==> src/rtl/gdout_pkg.sv <==
// Shared defaults and sizing helper for the multi-plane graphic serializer.
package gdout_pkg;

    localparam int NPLANE_DEF = 3;
    localparam int WORD_DEF   = 8;

    function automatic int bitcnt_w(input int w);
        return (w <= 2) ? 1 : $clog2(w);
    endfunction

endpackage

==> src/rtl/gdout_plane.sv <==
// One plane of the serializer: prefetch hold word, shift register and dot tap.
module gdout_plane
    import gdout_pkg::*;
#(
    parameter int WORD      = WORD_DEF,
    parameter bit LSB_FIRST = 1'b1
) (
    input  logic            clk_i,
    input  logic            rst_i,
    input  logic            load_hold_i,
    input  logic [WORD-1:0] data_i,
    input  logic            take_i,
    input  logic            shift_i,
    input  logic            clear_i,
    output logic            tap_o
);

    logic [WORD-1:0] hold_q, hold_d;
    logic [WORD-1:0] sh_q, sh_d;

    // Next-state for hold and shifter; take reads the old hold while a new word lands.
    always_comb begin
        hold_d = hold_q;
        sh_d   = sh_q;
        if (load_hold_i) begin
            hold_d = data_i;
        end else begin
            hold_d = hold_q;
        end
        if (clear_i) begin
            sh_d = '0;
        end else if (take_i) begin
            sh_d = hold_q;
        end else if (shift_i) begin
            sh_d = LSB_FIRST ? (sh_q >> 1'b1) : (sh_q << 1'b1);
        end else begin
            sh_d = sh_q;
        end
    end

    // Plane state registers.
    always_ff @(posedge clk_i) begin
        if (rst_i) begin
            hold_q <= '0;
            sh_q   <= '0;
        end else begin
            hold_q <= hold_d;
            sh_q   <= sh_d;
        end
    end

    assign tap_o = LSB_FIRST ? sh_q[0] : sh_q[WORD-1];

endmodule

==> src/rtl/gdout_mp.sv <==
// Multi-plane graphic serializer: one-deep prefetch hold, blank-time priming,
// NPLANE dot streams at dot clock or half dot clock with sticky underrun flag.
module gdout_mp
    import gdout_pkg::*;
#(
    parameter int NPLANE    = NPLANE_DEF,
    parameter int WORD      = WORD_DEF,
    parameter bit LSB_FIRST = 1'b1
) (
    input  logic                   CLK,
    input  logic                   RST,
    input  logic                   nHBLANK,
    input  logic                   nVBLANK,
    input  logic                   DWIDE,
    input  logic [NPLANE*WORD-1:0] DATA,
    input  logic                   DVALID,
    output logic                   DRDY,
    input  logic                   UCLR,
    output logic [NPLANE-1:0]      GDAT,
    output logic                   UNDERRUN
);

    localparam int            BW   = bitcnt_w(WORD);
    localparam logic [BW-1:0] LAST = BW'(WORD - 1);

    logic          hold_full_q, hold_full_d;
    logic          primed_q, primed_d;
    logic [BW-1:0] bitcnt_q, bitcnt_d;
    logic          phase_q, phase_d;
    logic          wide_q, wide_d;
    logic          was_active_q;
    logic          underrun_q, underrun_d;

    logic              active_s, step_s, accept_s;
    logic              take_s, shift_s, clear_s, urun_set_s;
    logic [NPLANE-1:0] tap_s;

    assign active_s = nHBLANK & nVBLANK;
    assign step_s   = ~wide_q | phase_q;
    assign DRDY     = ~hold_full_q | take_s;
    assign accept_s = DVALID & DRDY;

    // Sequencing: priming in blank, dot stepping and word boundaries in active.
    always_comb begin
        take_s     = 1'b0;
        shift_s    = 1'b0;
        clear_s    = 1'b0;
        urun_set_s = 1'b0;
        primed_d   = primed_q;
        bitcnt_d   = bitcnt_q;
        phase_d    = phase_q;
        wide_d     = wide_q;
        if (!active_s) begin
            bitcnt_d = '0;
            phase_d  = 1'b0;
            wide_d   = DWIDE;
            // First blank clock after a line throws away the partial word.
            if (was_active_q) begin
                primed_d = 1'b0;
                clear_s  = 1'b1;
            end else if (!primed_q && hold_full_q) begin
                primed_d = 1'b1;
                take_s   = 1'b1;
            end else begin
                primed_d = primed_q;
            end
        end else begin
            phase_d = wide_q ? ~phase_q : 1'b0;
            if (!was_active_q && !primed_q) begin
                urun_set_s = 1'b1;
            end else begin
                urun_set_s = 1'b0;
            end
            if (step_s && (bitcnt_q == LAST)) begin
                bitcnt_d = '0;
                if (hold_full_q) begin
                    take_s   = 1'b1;
                    primed_d = 1'b1;
                end else begin
                    clear_s    = 1'b1;
                    primed_d   = 1'b0;
                    urun_set_s = 1'b1;
                end
            end else if (step_s) begin
                shift_s  = 1'b1;
                bitcnt_d = bitcnt_q + BW'(1);
            end else begin
                bitcnt_d = bitcnt_q;
            end
        end
    end

    // Hold occupancy and sticky underrun; a set wins over a same-cycle clear.
    always_comb begin
        hold_full_d = hold_full_q;
        underrun_d  = underrun_q;
        if (accept_s) begin
            hold_full_d = 1'b1;
        end else if (take_s) begin
            hold_full_d = 1'b0;
        end else begin
            hold_full_d = hold_full_q;
        end
        if (urun_set_s) begin
            underrun_d = 1'b1;
        end else if (UCLR) begin
            underrun_d = 1'b0;
        end else begin
            underrun_d = underrun_q;
        end
    end

    // Control registers.
    always_ff @(posedge CLK) begin
        if (RST) begin
            hold_full_q  <= 1'b0;
            primed_q     <= 1'b0;
            bitcnt_q     <= '0;
            phase_q      <= 1'b0;
            wide_q       <= 1'b0;
            was_active_q <= 1'b0;
            underrun_q   <= 1'b0;
        end else begin
            hold_full_q  <= hold_full_d;
            primed_q     <= primed_d;
            bitcnt_q     <= bitcnt_d;
            phase_q      <= phase_d;
            wide_q       <= wide_d;
            was_active_q <= active_s;
            underrun_q   <= underrun_d;
        end
    end

    for (genvar p = 0; p < NPLANE; p++) begin : g_plane
        gdout_plane #(
            .WORD      (WORD),
            .LSB_FIRST (LSB_FIRST)
        ) u_plane (
            .clk_i       (CLK),
            .rst_i       (RST),
            .load_hold_i (accept_s),
            .data_i      (DATA[p*WORD +: WORD]),
            .take_i      (take_s),
            .shift_i     (shift_s),
            .clear_i     (clear_s),
            .tap_o       (tap_s[p])
        );
    end

    assign GDAT     = {NPLANE{active_s & primed_q}} & tap_s;
    assign UNDERRUN = underrun_q;

endmodule

==> config.mk <==
export PLATFORM = ihp-sg13g2
export DESIGN_NAME = gdout_mp
export DESIGN_NICKNAME = d
export VERILOG_FILES = /design/src/rtl/gdout_pkg.sv /design/src/rtl/gdout_plane.sv /design/src/rtl/gdout_mp.sv
export SDC_FILE = /design/constraint.sdc
export NUM_CORES = 1
export LEC_CHECK = 0
export ABC_AREA = 1
export BUFFER_PORTS_ARGS = -buffer_cell sg13g2_buf_2
export CORE_ASPECT_RATIO = 1.5
export CORE_MARGIN = 20
export CORE_UTILIZATION = 60
export CTS_BUF_LIST = sg13g2_buf_16
export CTS_CLUSTER_SIZE = 8
export DETAILED_ROUTE_END_ITERATION = 7
export PLACE_DENSITY = 0.85
export SETUP_SLACK_MARGIN = 0.02
export SYNTH_ARGS = -nofsm -noshare
export SYNTH_HDL_FRONTEND = slang
export SYNTH_HIERARCHICAL = 1
export SYNTH_SLANG_ARGS = --single-unit
==> constraint.sdc <==
create_clock -name CLK -period 2.7 [get_ports CLK]
set_clock_uncertainty 0.15 [all_clocks]
set_input_delay 0.54 -clock CLK [delete_from_list [all_inputs] [get_ports CLK]]
set_output_delay 0.54 -clock CLK [all_outputs]
set_load 0.02 [all_outputs]
==> ihp-sg13g2_excerpts/config.mk <==
# Excerpt of ihp-sg13g2/config.mk
# The design's config.mk overrides what is set with ?=.
export DONT_USE_CELLS += \
sg13g2_lgcp_1 \
sg13g2_sighold \
sg13g2_slgcp_1 \
sg13g2_dfrbp_2
export IO_PLACER_V ?= Metal2
export IO_PLACER_H ?= Metal3
export MIN_ROUTING_LAYER    ?= Metal2
export MAX_ROUTING_LAYER    ?= Metal5
==> ihp-sg13g2_excerpts/tech.lef <==
# Excerpt of ihp-sg13g2/lef/sg13g2_tech.lef
LAYER Metal2
  TYPE ROUTING ;
  DIRECTION VERTICAL ;
  PITCH 0.48 ;
  WIDTH 0.20 ;
END Metal2
LAYER Metal3
  TYPE ROUTING ;
  DIRECTION HORIZONTAL ;
  PITCH 0.42 ;
  WIDTH 0.20 ;
END Metal3
LAYER Metal4
  TYPE ROUTING ;
  DIRECTION VERTICAL ;
  PITCH 0.48 ;
  WIDTH 0.20 ;
END Metal4
LAYER Metal5
  TYPE ROUTING ;
  DIRECTION HORIZONTAL ;
  PITCH 0.42 ;
  WIDTH 0.20 ;
END Metal5
# Excerpt of ihp-sg13g2/lef/sg13g2_stdcell.lef
SITE CoreSite
  CLASS CORE ;
  SIZE 0.48 BY 3.78 ;
END CoreSite
==> ihp-sg13g2_excerpts/setRC.tcl <==
# Excerpt of ihp-sg13g2/setRC.tcl
# kohm/um and pF/um, for estimates until the routed wires are extracted.
set_layer_rc -layer Metal2 -resistance 2.53519E-03 -capacitance 1.69121E-04
set_layer_rc -layer Metal3 -resistance 1.54329E-03 -capacitance 1.82832E-04
set_layer_rc -layer Metal4 -resistance 6.31424E-04 -capacitance 1.66454E-04
set_layer_rc -layer Metal5 -resistance 6.84051E-04 -capacitance 8.57431E-05
set_wire_rc -signal -resistance 2.07259E-03 -capacitance 1.73072E-04
set_wire_rc -clock -resistance 2.48603E-03 -capacitance 1.44812E-04
==> ihp-sg13g2_excerpts/cells.lib <==
/* An excerpt, not the whole library; the values are those that the flow read. Cells: for some kinds
   of gate, the type with the most total area after synthesis (run 1). It also covers part of the
   worst setup path after layout (run 1). Delay tables are given for some arcs of that path. Of an
   arc's conditions, only those that set its delay on the path are kept. Everything else is left
   out. */
/* ihp-sg13g2/lib/sg13g2_stdcell_typ_1p20V_25C.lib */
library (sg13g2_stdcell_typ_1p20V_25C) {
  delay_model : table_lookup;
  capacitive_load_unit (1,pf);
  leakage_power_unit : "1pW";
  time_unit : "1ns";
  voltage_unit : "1V";
  nom_temperature : 25;
  nom_voltage : 1.2;
  operating_conditions (sg13g2_stdcell_typ_1p20V_25C) {
    process : 1;
    temperature : 25;
    voltage : 1.2;
  }
  lu_table_template (TIMING_DELAY_7x7ds1) {
    variable_1 : input_net_transition;
    variable_2 : total_output_net_capacitance;
  }
  cell (sg13g2_a21oi_1) {
    area : 9.072;
    cell_leakage_power : 114.477;
    pin (Y) {
      direction : "output";
      function : "!((A1*A2)+B1)";
      max_capacitance : 0.3;
      timing () {
        related_pin : "B1";
        timing_sense : negative_unate;
        timing_type : combinational;
        when : "(A1 * !A2)";
        cell_rise (TIMING_DELAY_7x7ds1) {
          index_1 ("0.0186, 0.0966, 0.174, 0.3294, 0.6408, 1.263, 2.5074");
          index_2 ("0.001, 0.0234, 0.039, 0.0648, 0.108, 0.18, 0.3");
          values ( \
            "0.0442518, 0.177882, 0.26846, 0.41776, 0.667508, 1.08338, 1.7764", \
            "0.0714742, 0.213119, 0.303945, 0.453705, 0.703854, 1.11994, 1.81422", \
            "0.0880628, 0.246723, 0.338496, 0.488213, 0.738568, 1.15557, 1.84807", \
            "0.110441, 0.306734, 0.407092, 0.56081, 0.811394, 1.22783, 1.92065", \
            "0.141166, 0.397947, 0.520893, 0.695059, 0.958079, 1.3774, 2.0701", \
            "0.181362, 0.523613, 0.681658, 0.900786, 1.2082, 1.66193, 2.36418", \
            "0.233712, 0.687653, 0.901985, 1.1898, 1.58521, 2.13159, 2.91669" \
          );
        }
      }
    }
    pin (A1) {
      direction : "input";
      capacitance : 0.00301392;
    }
    pin (A2) {
      direction : "input";
      capacitance : 0.00304949;
    }
    pin (B1) {
      direction : "input";
      capacitance : 0.00287829;
    }
  }
  cell (sg13g2_and2_1) {
    area : 9.072;
    pin (X) {
      direction : "output";
      function : "(A*B)";
      max_capacitance : 0.3;
      timing () {
        related_pin : "A";
        timing_sense : positive_unate;
        timing_type : combinational;
        cell_rise (TIMING_DELAY_7x7ds1) {
          index_1 ("0.0186, 0.0966, 0.174, 0.3294, 0.6408, 1.263, 2.5074");
          index_2 ("0.001, 0.0234, 0.039, 0.0648, 0.108, 0.18, 0.3");
          values ( \
            "0.0662975, 0.135082, 0.178785, 0.250414, 0.370133, 0.569514, 0.901405", \
            "0.0984872, 0.168245, 0.211872, 0.283658, 0.403311, 0.603293, 0.934841", \
            "0.119611, 0.190195, 0.234048, 0.305842, 0.425474, 0.624939, 0.957404", \
            "0.149466, 0.222967, 0.266575, 0.337999, 0.457728, 0.657588, 0.989787", \
            "0.189275, 0.270038, 0.31354, 0.384691, 0.503639, 0.703789, 1.03538", \
            "0.24278, 0.336912, 0.380839, 0.4522, 0.570777, 0.769751, 1.10164", \
            "0.314294, 0.430414, 0.478318, 0.550556, 0.670703, 0.870141, 1.2022" \
          );
        }
      }
    }
    pin (A) {
      direction : "input";
      capacitance : 0.00254256;
    }
    pin (B) {
      direction : "input";
      capacitance : 0.00253612;
    }
  }
  cell (sg13g2_dfrbpq_1) {
    area : 48.9888;
    cell_leakage_power : 510.516;
    pin (Q) {
      direction : "output";
      function : "IQ";
      max_capacitance : 0.3;
    }
    pin (CLK) {
      direction : "input";
      capacitance : 0.00276968;
    }
    pin (D) {
      direction : "input";
      capacitance : 0.00141962;
    }
    pin (RESET_B) {
      direction : "input";
      capacitance : 0.00508666;
    }
    ff (IQ,IQN) {
      clear : "RESET_B'";
      clocked_on : "CLK";
      next_state : "D";
    }
  }
  cell (sg13g2_inv_1) {
    area : 5.4432;
    cell_leakage_power : 63.0032;
    pin (Y) {
      direction : "output";
      function : "!(A)";
      max_capacitance : 0.3;
    }
    pin (A) {
      direction : "input";
      capacitance : 0.00286745;
    }
  }
  cell (sg13g2_nor3_1) {
    area : 9.072;
    cell_leakage_power : 95.0841;
    pin (Y) {
      direction : "output";
      function : "!(A+B+C)";
      max_capacitance : 0.3;
    }
    pin (A) {
      direction : "input";
      capacitance : 0.00301098;
    }
    pin (B) {
      direction : "input";
      capacitance : 0.00302226;
    }
    pin (C) {
      direction : "input";
      capacitance : 0.00289876;
    }
  }
  cell (sg13g2_o21ai_1) {
    area : 9.072;
    cell_leakage_power : 126.64;
    pin (Y) {
      direction : "output";
      function : "!((A1+A2)*B1)";
      max_capacitance : 0.3;
      timing () {
        related_pin : "A1";
        timing_sense : negative_unate;
        timing_type : combinational;
        cell_fall (TIMING_DELAY_7x7ds1) {
          index_1 ("0.0186, 0.0966, 0.174, 0.3294, 0.6408, 1.263, 2.5074");
          index_2 ("0.001, 0.0234, 0.039, 0.0648, 0.108, 0.18, 0.3");
          values ( \
            "0.0463427, 0.141384, 0.206096, 0.312835, 0.491527, 0.788969, 1.28459", \
            "0.0732122, 0.176555, 0.241735, 0.348663, 0.527427, 0.824863, 1.32033", \
            "0.089886, 0.206298, 0.274053, 0.382101, 0.560917, 0.858647, 1.35448", \
            "0.11147, 0.254549, 0.329951, 0.444608, 0.626838, 0.925009, 1.42063", \
            "0.137592, 0.328458, 0.419869, 0.550991, 0.749079, 1.05726, 1.55546", \
            "0.166737, 0.433131, 0.552685, 0.716619, 0.949946, 1.29328, 1.81636", \
            "0.199399, 0.565233, 0.732938, 0.954609, 1.25187, 1.66783, 2.264" \
          );
        }
      }
    }
    pin (A1) {
      direction : "input";
      capacitance : 0.00337155;
    }
    pin (A2) {
      direction : "input";
      capacitance : 0.0033406;
    }
    pin (B1) {
      direction : "input";
      capacitance : 0.00320963;
    }
  }
}
* Cells and area after synthesis (run 1), for the excerpt's cell types
** Cells by type
- dfrbpq_1 :: count 57, area of all instances 2792.4 µm²
- o21ai_1 :: count 44, area of all instances 399.2 µm²
- nor3_1 :: count 38, area of all instances 344.7 µm²
- a21oi_1 :: count 30, area of all instances 272.2 µm²
- inv_1 :: count 40, area of all instances 217.7 µm²
- and2_1 :: count 1, area of all instances 9.1 µm²
- other types (16) :: count 102, area of all instances 1095.8 µm²
- total :: count 312, area of all instances 5131.0 µm²

* Cell delays on the worst setup path of the routed design (run 1)
Extracted parasitics: loads include the wires, and delays are computed at the effective capacitance, not at the whole load.
** Start of the path
- Path type :: input port to flip-flop
- Arrival at the input port :: 0.5400 ns
** Arcs
- buf_2 :: timing arc A -> X, edge in and out rise -> rise, input wire delay 0.0001 ns, slew at the input 0.0001 ns, fanout 1, load 0.0066 pF, arc delay 0.0557 ns
- nand2_2 :: timing arc B -> Y, edge in and out rise -> fall, input wire delay 0.0001 ns, slew at the input 0.0242 ns, fanout 4, load 0.0248 pF, arc delay 0.0874 ns
- nor2_1 :: timing arc B -> Y, edge in and out fall -> rise, input wire delay 0.0003 ns, slew at the input 0.0832 ns, fanout 2, load 0.0117 pF, arc delay 0.1224 ns
- nand2_2 :: timing arc B -> Y, edge in and out rise -> fall, input wire delay 0.0001 ns, slew at the input 0.1182 ns, fanout 2, load 0.0082 pF, arc delay 0.0797 ns
- nand3_1 :: timing arc A -> Y, edge in and out fall -> rise, input wire delay 0.0001 ns, slew at the input 0.0489 ns, fanout 3, load 0.0110 pF, arc delay 0.0665 ns
- and2_1 :: timing arc A -> X, edge in and out rise -> rise, input wire delay 0.0001 ns, slew at the input 0.0654 ns, fanout 8, load 0.0425 pF, arc delay 0.2077 ns
- buf_1 :: timing arc A -> X, edge in and out rise -> rise, input wire delay 0.0005 ns, slew at the input 0.1789 ns, fanout 8, load 0.0343 pF, arc delay 0.2017 ns
- buf_1 :: timing arc A -> X, edge in and out rise -> rise, input wire delay 0.0010 ns, slew at the input 0.1459 ns, fanout 8, load 0.0387 pF, arc delay 0.2052 ns
- o21ai_1 :: timing arc A1 -> Y, edge in and out rise -> fall, input wire delay 0.0008 ns, slew at the input 0.1633 ns, fanout 1, load 0.0075 pF, arc delay 0.1206 ns
- a21oi_1 :: timing arc B1 -> Y, edge in and out fall -> rise, input wire delay 0.0001 ns, slew at the input 0.0787 ns, fanout 1, load 0.0042 pF, arc delay 0.0853 ns
** End of the path
- Data arrival time :: 1.7751 ns
- Required time :: 2.6270 ns
- Slack :: 0.8518 ns

==> impl_results.md, run 1 <==
* Die X-Extent at between 100 and 150 um
* Post-synthesis compound-gate area fraction at 13.7%
* FF-to-FF Start: bitcnt_q[0]$_SDFFE_PP0P_
* Fin crit share at 68.5%
* Yosys cell types at 22
* R2R Setup Slk at around 1.0 ns
* Post-route ant nets at 0
* Via Count at 2,294
* Worst Max-Slew Pin Slew at 0.366 ns
* Global-route wire length before repair at 13,500 um
* H-tree levels at 4
* Outcome: complete, but fails checks
* Unrepaired setup endpoints after global routing: false
* Cell Area, Synth at 0.00513 mm^2
* Metal3 WL post-DR at 3050 um
* Vias in the first global route at roughly 2,200
* CTS tree: done
* Share of cells above drive strength 1 at about 18%
* Max Cap Viol at 0
* Critical Path Source Type: input pin
* Sw Ratio at ~17%
* Setup bufs post-CTS at 0
* Combinational share of power at 5.9%
* Arrival @ worst endpoint at 1.78 ns
* Max-fanout violation count at 1
* Buffers on Ports at 35
* Min-Delay Startpoint: UNDERRUN$_SDFFE_PP0P_
* Fin Setup TNS at 0 ns
* Core Area at 0.00821 mm^2
* P_sw at 434 uW
* Cts hold-fix bufs at 0
* FF-to-FF End: g_plane[2].u_plane/hold_q[3]$_SDFFE_PP0P_
* Main flop type after synthesis: dfrbpq_1
* WP buf/inv at 3
* Num rows at 29
* Initial DRC count at 170
* Synth Register Bits at 57
* R2R cell count at 9
* Peak supply drop at 4940 uV
* Sequential area share after synthesis at 54.4%
* Setup CP Type: input pin to flip-flop
* Final GP Congestion at 0.507
* Nets at 454
* Worst slew margin at between 80 and 90%
* Post_cts resized at 0
* Largest net degree at the start of global routing at 17
* Final min period at 1.85 ns
* Detailed Route WL at between 8000 and 9000 um
* Critical-path cell list: buf_2, nand2_2, nor2_1, nand2_2, nand3_1, and2_1, buf_1, buf_1, o21ai_1, a21oi_1
* Final Max Slew Viols at 0
* Syn. warnings at 6
* DRC Markers at 0
* CP Max Fanout at 8
* I/O pins at 36
* Finish-stage setup viols at 0
* Crit end category: flip-flop
* DRT Pass-1 Iters at 4
* Hold path endpoint: UNDERRUN$_SDFFE_PP0P_
* Post-synthesis xor/xnor area fraction at 0%
* HPWL Detailed at 6290 um
* WL per Instance at roughly 20 um
* Largest stage delay, worst path at 0.21 ns
* Proportion of synthesized area in mux cells at 0%
* Int Power at about 2200 uW
* P per Cell Area at slightly above 400 mW/mm^2
* CP max-delay cell: and2_1
* Metal2 WL at 5000 um
* Dominant cell type by area after synthesis: dfrbpq_1
* Post-synthesis area per instance at 16.4 um^2
* Simple-Gate Fraction of Synth Area at 19.4%
* Violated checks: fanout limit
* Total CTS buffers at 17
* Tightest Hold Check Type: flip-flop to flip-flop
* Fmax at between 0.5 and 0.6 GHz
* Root Driver: buf_16
* Largest family of logic cells by synthesized area: simple AND/OR/NAND/NOR gates
* Die Ht at approximately 150 um
* Cell count of the worst hold path at 2
* Via density at 5.36
* CP top delay family: simple AND/OR/NAND/NOR gates
* Setup slack at placement at 0.675 ns
* Yosys top cell area share at 54.4%
* Min setup slack post-route at 0.852 ns
* Initial antenna violation count at 0
* Area delta synth->final at 25.9%
* Clk pwr share at 46.8%
* Critical Path RT at around 2.6 ns
* Max Root-Sink Buffers at 2
* Reg clk slew, reported paths at 0.02 ns
* Sequential fraction of design power at 47.3%
* ANT cells at 0
* Final Hold Vio Count at 0
* Sink Count at 57
* Metal4 wire length at 305 um
* Full die area at 0.0177 mm^2
* Worst skew pair latency at between 0.2 and 0.25 ns
* Taps Inserted at 0
* Pleak at 0.160 uW
* GRT overflow at 0
* Starting Density at 62.5%
* All-Layer GR Usage at 6.96%
* Gate Count Post-Synth at 312
* Top cells by area, synth: dfrbpq_1, o21ai_1, nor3_1
==> cells in the mapped netlist (all sizes together), types with 3 or more instances <==
| library cell | count |
|---|---|
| dfrbpq | 57 |
| buf | 9 |
| and3 | 3 |
| nor2 | 42 |
| inv | 49 |
| o21ai | 44 |
| nand3 | 3 |
| a21oi | 30 |
| tiehi | 4 |
| a22oi | 3 |
| nor3 | 38 |
| nand2 | 26 |
==> metal layers <==
metal | part of all wire [%] | vias to the layer above | global-route usage [%]
Metal1 | - | 1237 | -
Metal2 | 60 | 999 | 20.3
Metal3 | 37 | 58 | 9.13
Metal4 | 3.7 | 0 | 0
Metal5 | 0 | - | 0
==> sequential cells by signal (all words and copies together), names as in the netlist <==
name and count:
wide_q 1, g_plane.u_plane/hold_q 24, primed_q 1, bitcnt_q 3
phase_q 1, hold_full_q 1, g_plane.u_plane/sh_q 24, UNDERRUN 1
was_active_q 1
==> through the flow <==
stage	area (um^2)	hold WS (ns)	power (uW)	utilization, %	std cells
global placement	5650	0.136	1390	68.8	404
CTS	6460	0.144	2630	78.7	428
global route	6460	0.149	2690	78.7	428
detailed placement	5650	0.137	1400	68.8	404
floorplan	5520	0.129	1370	-	365
finish	6460	0.143	2620	78.7	428
==> kinds of logic (layout without fill, tap and decap cells) <==
kind of cell	count (synthesis)	count (layout)
buffers and inverters	58	121
other	4	57
and+or+nand+nor	116	116
AOI/OAI and AO/OA	77	77
DFF	57	57
==> worst max path at each step <==
stage                     startpoint                                   endpoint  slack [ns]  cells after the start
after floorplan              nVBLANK  g_plane[0].u_plane/hold_q[3]$_SDFFE_PP0P_        1.01                     10
after global placement       nVBLANK  g_plane[2].u_plane/hold_q[2]$_SDFFE_PP0P_        0.74                     10
after detailed placement     nVBLANK  g_plane[2].u_plane/hold_q[3]$_SDFFE_PP0P_        0.68                     10
after CTS                    nVBLANK  g_plane[2].u_plane/hold_q[3]$_SDFFE_PP0P_        0.86                     10
after global routing         nVBLANK  g_plane[2].u_plane/hold_q[3]$_SDFFE_PP0P_        0.74                     10
final                        nVBLANK  g_plane[2].u_plane/hold_q[3]$_SDFFE_PP0P_        0.85                     10
==> worst min-delay path, stage by stage (launching register included) <==
cell	delay (ns)
dfrbpq_1	0.17
nand3b_1	0.05
o21ai_1	0.04
==> area by class of cell <==
type,instances,area (um^2)
clock buffers,17,771
clock inverters,7,38.1
fillers,332,1750
inverters,49,334
multi-input cells,193,1700
flip-flops and latches,57,2790
tie cells,57,414
repair buffers,48,412
==> power groups by stage <==
stage / Sequential, uW / Clock [uW] / Combinational [uW]
after floorplan: 1240 / 0 / 131
after global placement: 1250 / 0 / 143
after detailed placement: 1250 / 0 / 149
after CTS: 1240 / 1240 / 152
after global routing: 1240 / 1280 / 173
final: 1240 / 1230 / 154
==> layout by cell type (no fill, tap or decap), drive strengths merged <==
| master | instances |
|---|---|
| nor3 | 38 |
| nand3b | 1 |
| o21ai | 44 |
| nor2b | 1 |
| buf | 65 |
| and3 | 3 |
| nand2b | 1 |
| nor2 | 42 |
| a21oi | 30 |
| tiehi | 57 |
| and2 | 1 |
| a22oi | 3 |
| dfrbpq | 57 |
| inv | 56 |
| nand3 | 3 |
| nand2 | 26 |
No activity file was read; power rests on OpenSTA's default activity.
==> run 2: changes to the inputs <==
CORE_UTILIZATION = 58   (was 60)
PLACE_DENSITY = 0.83   (was 0.85)
clock period = 1.9 ns   (was 2.7 ns; I/O delays follow)
==> impl_results.md, run 2 (synthesis results as in run 1) <==
* P per Cell Area at between 500 and 600 mW/mm^2
* Fmax at roughly 0.66 GHz
* Non-filler cells, final at 431
* Share of cells above drive strength 1 at 18.3%
* H-tree levels at 4
* Num rows at 29
* Combinational share of power at 6.2%
* Critical Path RT at 1.83 ns
* Fin crit share at between 70% and 80%
* Taps Inserted at 0
* Max-fanout violation count at 1
* Most frequent cells in the layout: dfrbpq_1, tiehi, inv_1
* Final GP Congestion at 0.504
* Die Ht at 155 um
* CP Max Fanout at 6
* Sequential fraction of design power at 47.1%
* Worst Max-Slew Pin Slew at 0.343 ns
* Tightest Hold Check Type: flip-flop to flip-flop
* ANT cells at 0
* Global-route wire length before repair at approximately 13,000 um
* Cts hold-fix bufs at 0
* Metal2 WL at between 4000 and 5000 um
* CTS tree: done
* Pleak at about 0.17 uW
* Final Max Slew Viols at 0
* Finish-stage setup viols at 0
* Via Count at ~2,300
* HPWL Detailed at 6080 um
* Starting Density at 61.3%
* GRT overflow at 0
* Max Root-Sink Buffers at 2
* Reg clk slew, reported paths at 0.02 ns
* Root Driver: buf_16
* Placed insts at 407
* Initial DRC count at about 110
* Final min period at 1.52 ns
* Unrepaired setup endpoints after global routing: false
* Worst slew margin at 86.3%
* Core Area at roughly 0.0084 mm^2
* Int Power at roughly 3100 uW
* Area delta synth->final at 27.6%
* WL per Instance at 18.7 um
* Metal4 wire length at about 220 um
* DRC Markers at 0
* Post_cts resized at 0
* Violated checks: fanout limit
* Largest net degree at the start of global routing at 17
* Min setup slack post-route at around 0.38 ns
* Die X-Extent at 117 um
* Via density at 5.28
* Setup bufs post-CTS at 0
* Setup slack at placement at 0.238 ns
* Vias in the first global route at between 2,000 and 2,500
* Worst skew pair latency at about 0.21 ns
* Nets at 457
* Metal3 WL post-DR at between 3000 and 4000 um
* Crit end category: flip-flop
* Final Hold Vio Count at 0
* P_sw at 618 uW
* Outcome: complete, but fails checks
* Buffers on Ports at 35
* Setup CP Type: flip-flop to flip-flop
* Post-route ant nets at 0
* Total CTS buffers at 17
* I/O pins at 36
* Peak supply drop at 11,400 uV
* Critical Path Source Type: flip-flop
* Full die area at 0.0181 mm^2
* Arrival @ worst endpoint at 1.45 ns
* Fin Setup TNS at 0 ns
* Max Cap Viol at 0
* All-Layer GR Usage at 6.73%
* Tot Pwr at approximately 3700 uW
* DRT Pass-1 Iters at 4
* Largest regs: g_plane.u_plane/hold_q (24), g_plane.u_plane/sh_q (24), bitcnt_q (3)
* Worst hold margin at 0.140 ns
* Detailed Route WL at 8060 um
* Clk pwr share at between 40% and 50%
* Sw Ratio at ~17%
* Sink Count at 57
* Initial antenna violation count at 0
==> run 2: stage by stage <==
stage          cell area (um^2)  utilization (%)
6_report                   6550             78.2
5_1_grt                    6550             78.2
4_1_cts                    6550             78.2
3_5_place_dp               5740             68.6
3_3_place_gp               5740             68.6
2_1_floorplan              5520                -
==> run 2: layer usage <==
layer   global-route usage (%)  part of all wire, %  up-vias
Metal1                       -                    -     1245
Metal2                    18.8                   58      981
Metal3                    9.38                   39       49
Metal4                       0                  2.8        0
Metal5                       0                    0        -
==> run 2: path summary, 6_finish.rpt <==
path	start	end	slack, ns	cells past startpoint
max	phase_q$_SDFF_PP0_	g_plane[2].u_plane/sh_q[5]$_SDFFE_PP0P_	0.38	9
min	UNDERRUN$_SDFFE_PP0P_	UNDERRUN$_SDFFE_PP0P_	0.14	2
max reg2reg	phase_q$_SDFF_PP0_	g_plane[2].u_plane/sh_q[5]$_SDFFE_PP0P_	0.38	9
min reg2reg	UNDERRUN$_SDFFE_PP0P_	UNDERRUN$_SDFFE_PP0P_	0.14	2
==> run 2: worst max-delay path, stage by stage (launching register included) <==
cell,delay (ns)
dfrbpq_1,0.19
inv_4,0.03
nand2_2,0.07
nor2b_2,0.12
inv_2,0.04
nand2_2,0.07
nor2_1,0.29
inv_1,0.22
nor3_1,0.14
nor3_1,0.08
==> run 2: layout make-up <==
cell class	count	area, um^2
Tie cell	57	414
Inverter	49	334
Multi-Input combinational cell	193	1700
Fill cell	347	1820
Timing Repair Buffer	51	499
Sequential cell	57	2790
Clock inverter	7	38.1
Clock buffer	17	771
==> run 2: power by group through the flow <==
stage                     logic [uW]  registers, uW  clock network [uW]
after floorplan                  186           1760                   0
after global placement           219           1770                   0
after detailed placement         225           1770                   0
after CTS                        228           1760                1760
after global routing             260           1770                1820
final                            230           1760                1740
==> run 3: changes to the inputs <==
CORE_UTILIZATION = 52   (was 58)
PLACE_DENSITY = 0.78   (was 0.83)
clock period = 1.3 ns   (was 1.9 ns; I/O delays follow)
==> impl_results.md, run 3 (synthesis results as in run 1) <==
* Finish-stage setup viols at 1
* Tightest Hold Check Type: input pin to flip-flop
* Initial antenna violation count at 0
* Largest regs: g_plane.u_plane/hold_q (24), g_plane.u_plane/sh_q (24), bitcnt_q (3)
* Largest net degree at the start of global routing at 17
* Global-route wire length before repair at 14,000 um
* Num rows at 31
* Placed Area at a little under 0.006 mm^2
* DRC Markers at 0
* CP most frequent cell: buf_1
* Full die area at 0.0196 mm^2
* Via Count at 2,352
* Max Root-Sink Buffers at 2
* WP buf/inv at 7
* ANT cells at 0
* Post-route ant nets at 0
* Sink Count at 57
* DRT Pass-1 Iters at 4
* P per Cell Area at 795 mW/mm^2
* Detailed Route WL at 8870 um
* Final min period at 1.31 ns
* Final GP Congestion at 0.489
* Tot Pwr at about 5500 uW
* Die Ht at 162 um
* Cts hold-fix bufs at 0
* H-tree levels at 4
* Final Cell Area at around 0.007 mm^2
* Most frequent cells in the layout: tiehi, dfrbpq_1, o21ai_1, buf_2, inv_1
* Critical-path cell list: nand3_1, nor2b_2, buf_2, buf_1, buf_1, buf_1, buf_1, buf_1, buf_1, a21oi_1, o21ai_1
* Critical Path RT at about 1.2 ns
* Taps Inserted at 0
* Via density at 5.12
* Core Area at 0.00945 mm^2
* Die X-Extent at around 120 um
* Root Driver: buf_16
* CTS tree: done
* CP top delay family: buffers and inverters
* Initial DRC count at between 100 and 150
* Arrival @ worst endpoint at 1.23 ns
* All-Layer GR Usage at ~6.6%
* FILL cells at 431
* CP max-delay cell: dfrbpq_2
* Reg clk slew, reported paths at ~0.02 ns
* Critical Path Source Type: flip-flop
* GRT overflow at 0
* Final Util at between 70 and 80%
* Worst slew margin at 93.3%
* Outcome: complete, but fails checks
* Setup CP Type: flip-flop to flip-flop
* Pleak at 0.210 uW
* Largest stage delay, worst path at 0.18 ns
* WL per Instance at ~19 um
* Max-fanout violation count at 1
* Buffers on Ports at 35
* Commonest non-fill, non-tap cell in the layout: tiehi
* Fin crit share at 100%
* Worst Max-Slew Pin Slew at 0.169 ns
* Fmax at 0.766 GHz
* Unrepaired setup endpoints after global routing: true
* Peak supply drop at 11,000 uV
* Min setup slack post-route at -0.00626 ns
* I/O pins at 36
* Starting Density at 54.3%
* Share of cells above drive strength 1 at between 20% and 30%
* Violated checks: fanout limit, setup timing
* Fin Setup TNS at -0.00626 ns
* Vias in the first global route at 2,328
* Total CTS buffers at 17
* Final Hold Vio Count at 0
* Crit end category: flip-flop
* Area delta synth->final at 35.7%
* Nets at 485
* Max Cap Viol at 0
* Worst skew pair latency at approximately 0.21 ns
* Final Max Slew Viols at 0
* HPWL Detailed at about 6400 um
* CP Max Fanout at 2
-- run 3: cell count changes in the layout (fill, tap and decap cells not counted), sizes merged --
cell,previous run,this run
buf,68,96
-- run 3: path summary, 6_finish.rpt --
check / depth (start not counted) / start / slack (ns) / endpoint
worst max-delay path: 11 / bitcnt_q[1]$_SDFFE_PP0P_ / -0.006 / UNDERRUN$_SDFFE_PP0P_
worst min-delay path: 3 / DATA[4] / 0.07 / g_plane[0].u_plane/hold_q[4]$_SDFFE_PP0P_
worst max register to register: 11 / bitcnt_q[1]$_SDFFE_PP0P_ / -0.006 / UNDERRUN$_SDFFE_PP0P_
worst min register to register: 2 / UNDERRUN$_SDFFE_PP0P_ / 0.15 / UNDERRUN$_SDFFE_PP0P_
-- run 3: timing repair --
action / in CTS / in global routing
endpoints found under the setup margin: 28 / 49
setup buffers: 5 / 9
pin swaps: 4 / 26
resized for setup: 10 / 40
-- run 3: worst min-delay path, cell delays in order --
cell	delay, ns
buf_2	0.06
inv_1	0.03
a21oi_1	0.05
-- run 3: final cells by class --
cell class,instances,area (um^2),share of cell area [%]
Tie cell,57,414,5.94
Inverter,49,348,5.00
Sequential cell,57,2800,40.2
Timing Repair Buffer,79,791,11.4
Clock inverter,7,38.1,0.547
Multi-Input combinational cell,193,1810,25.9
Clock buffer,17,771,11.1
-- run 3: routing by layer --
layer   vias to the layer above  track usage (%)  routed length [um]
Metal5                        -                0                   0
Metal4                        0                0                 236
Metal3                       55             8.32                3090
Metal2                      999             19.2                5550
Metal1                     1298                -                   -
-- run 3: power by group --
part | internal, uW | switching (uW)
Sequential | 2530 | 47.6
Clock | 1900 | 664
Combinational | 171 | 231
Total | 4600 | 943
-- run 3: per-stage QoR --
stage,std cells,setup slack (ns),hold slack (ns)
after floorplan,365,-0.0820,0.129
after global placement,422,-0.0529,0.137
after detailed placement,422,-0.152,0.149
after CTS,451,-0.00558,0.0505
after global routing,459,-0.0983,0.0555
final,459,-0.00626,0.0668
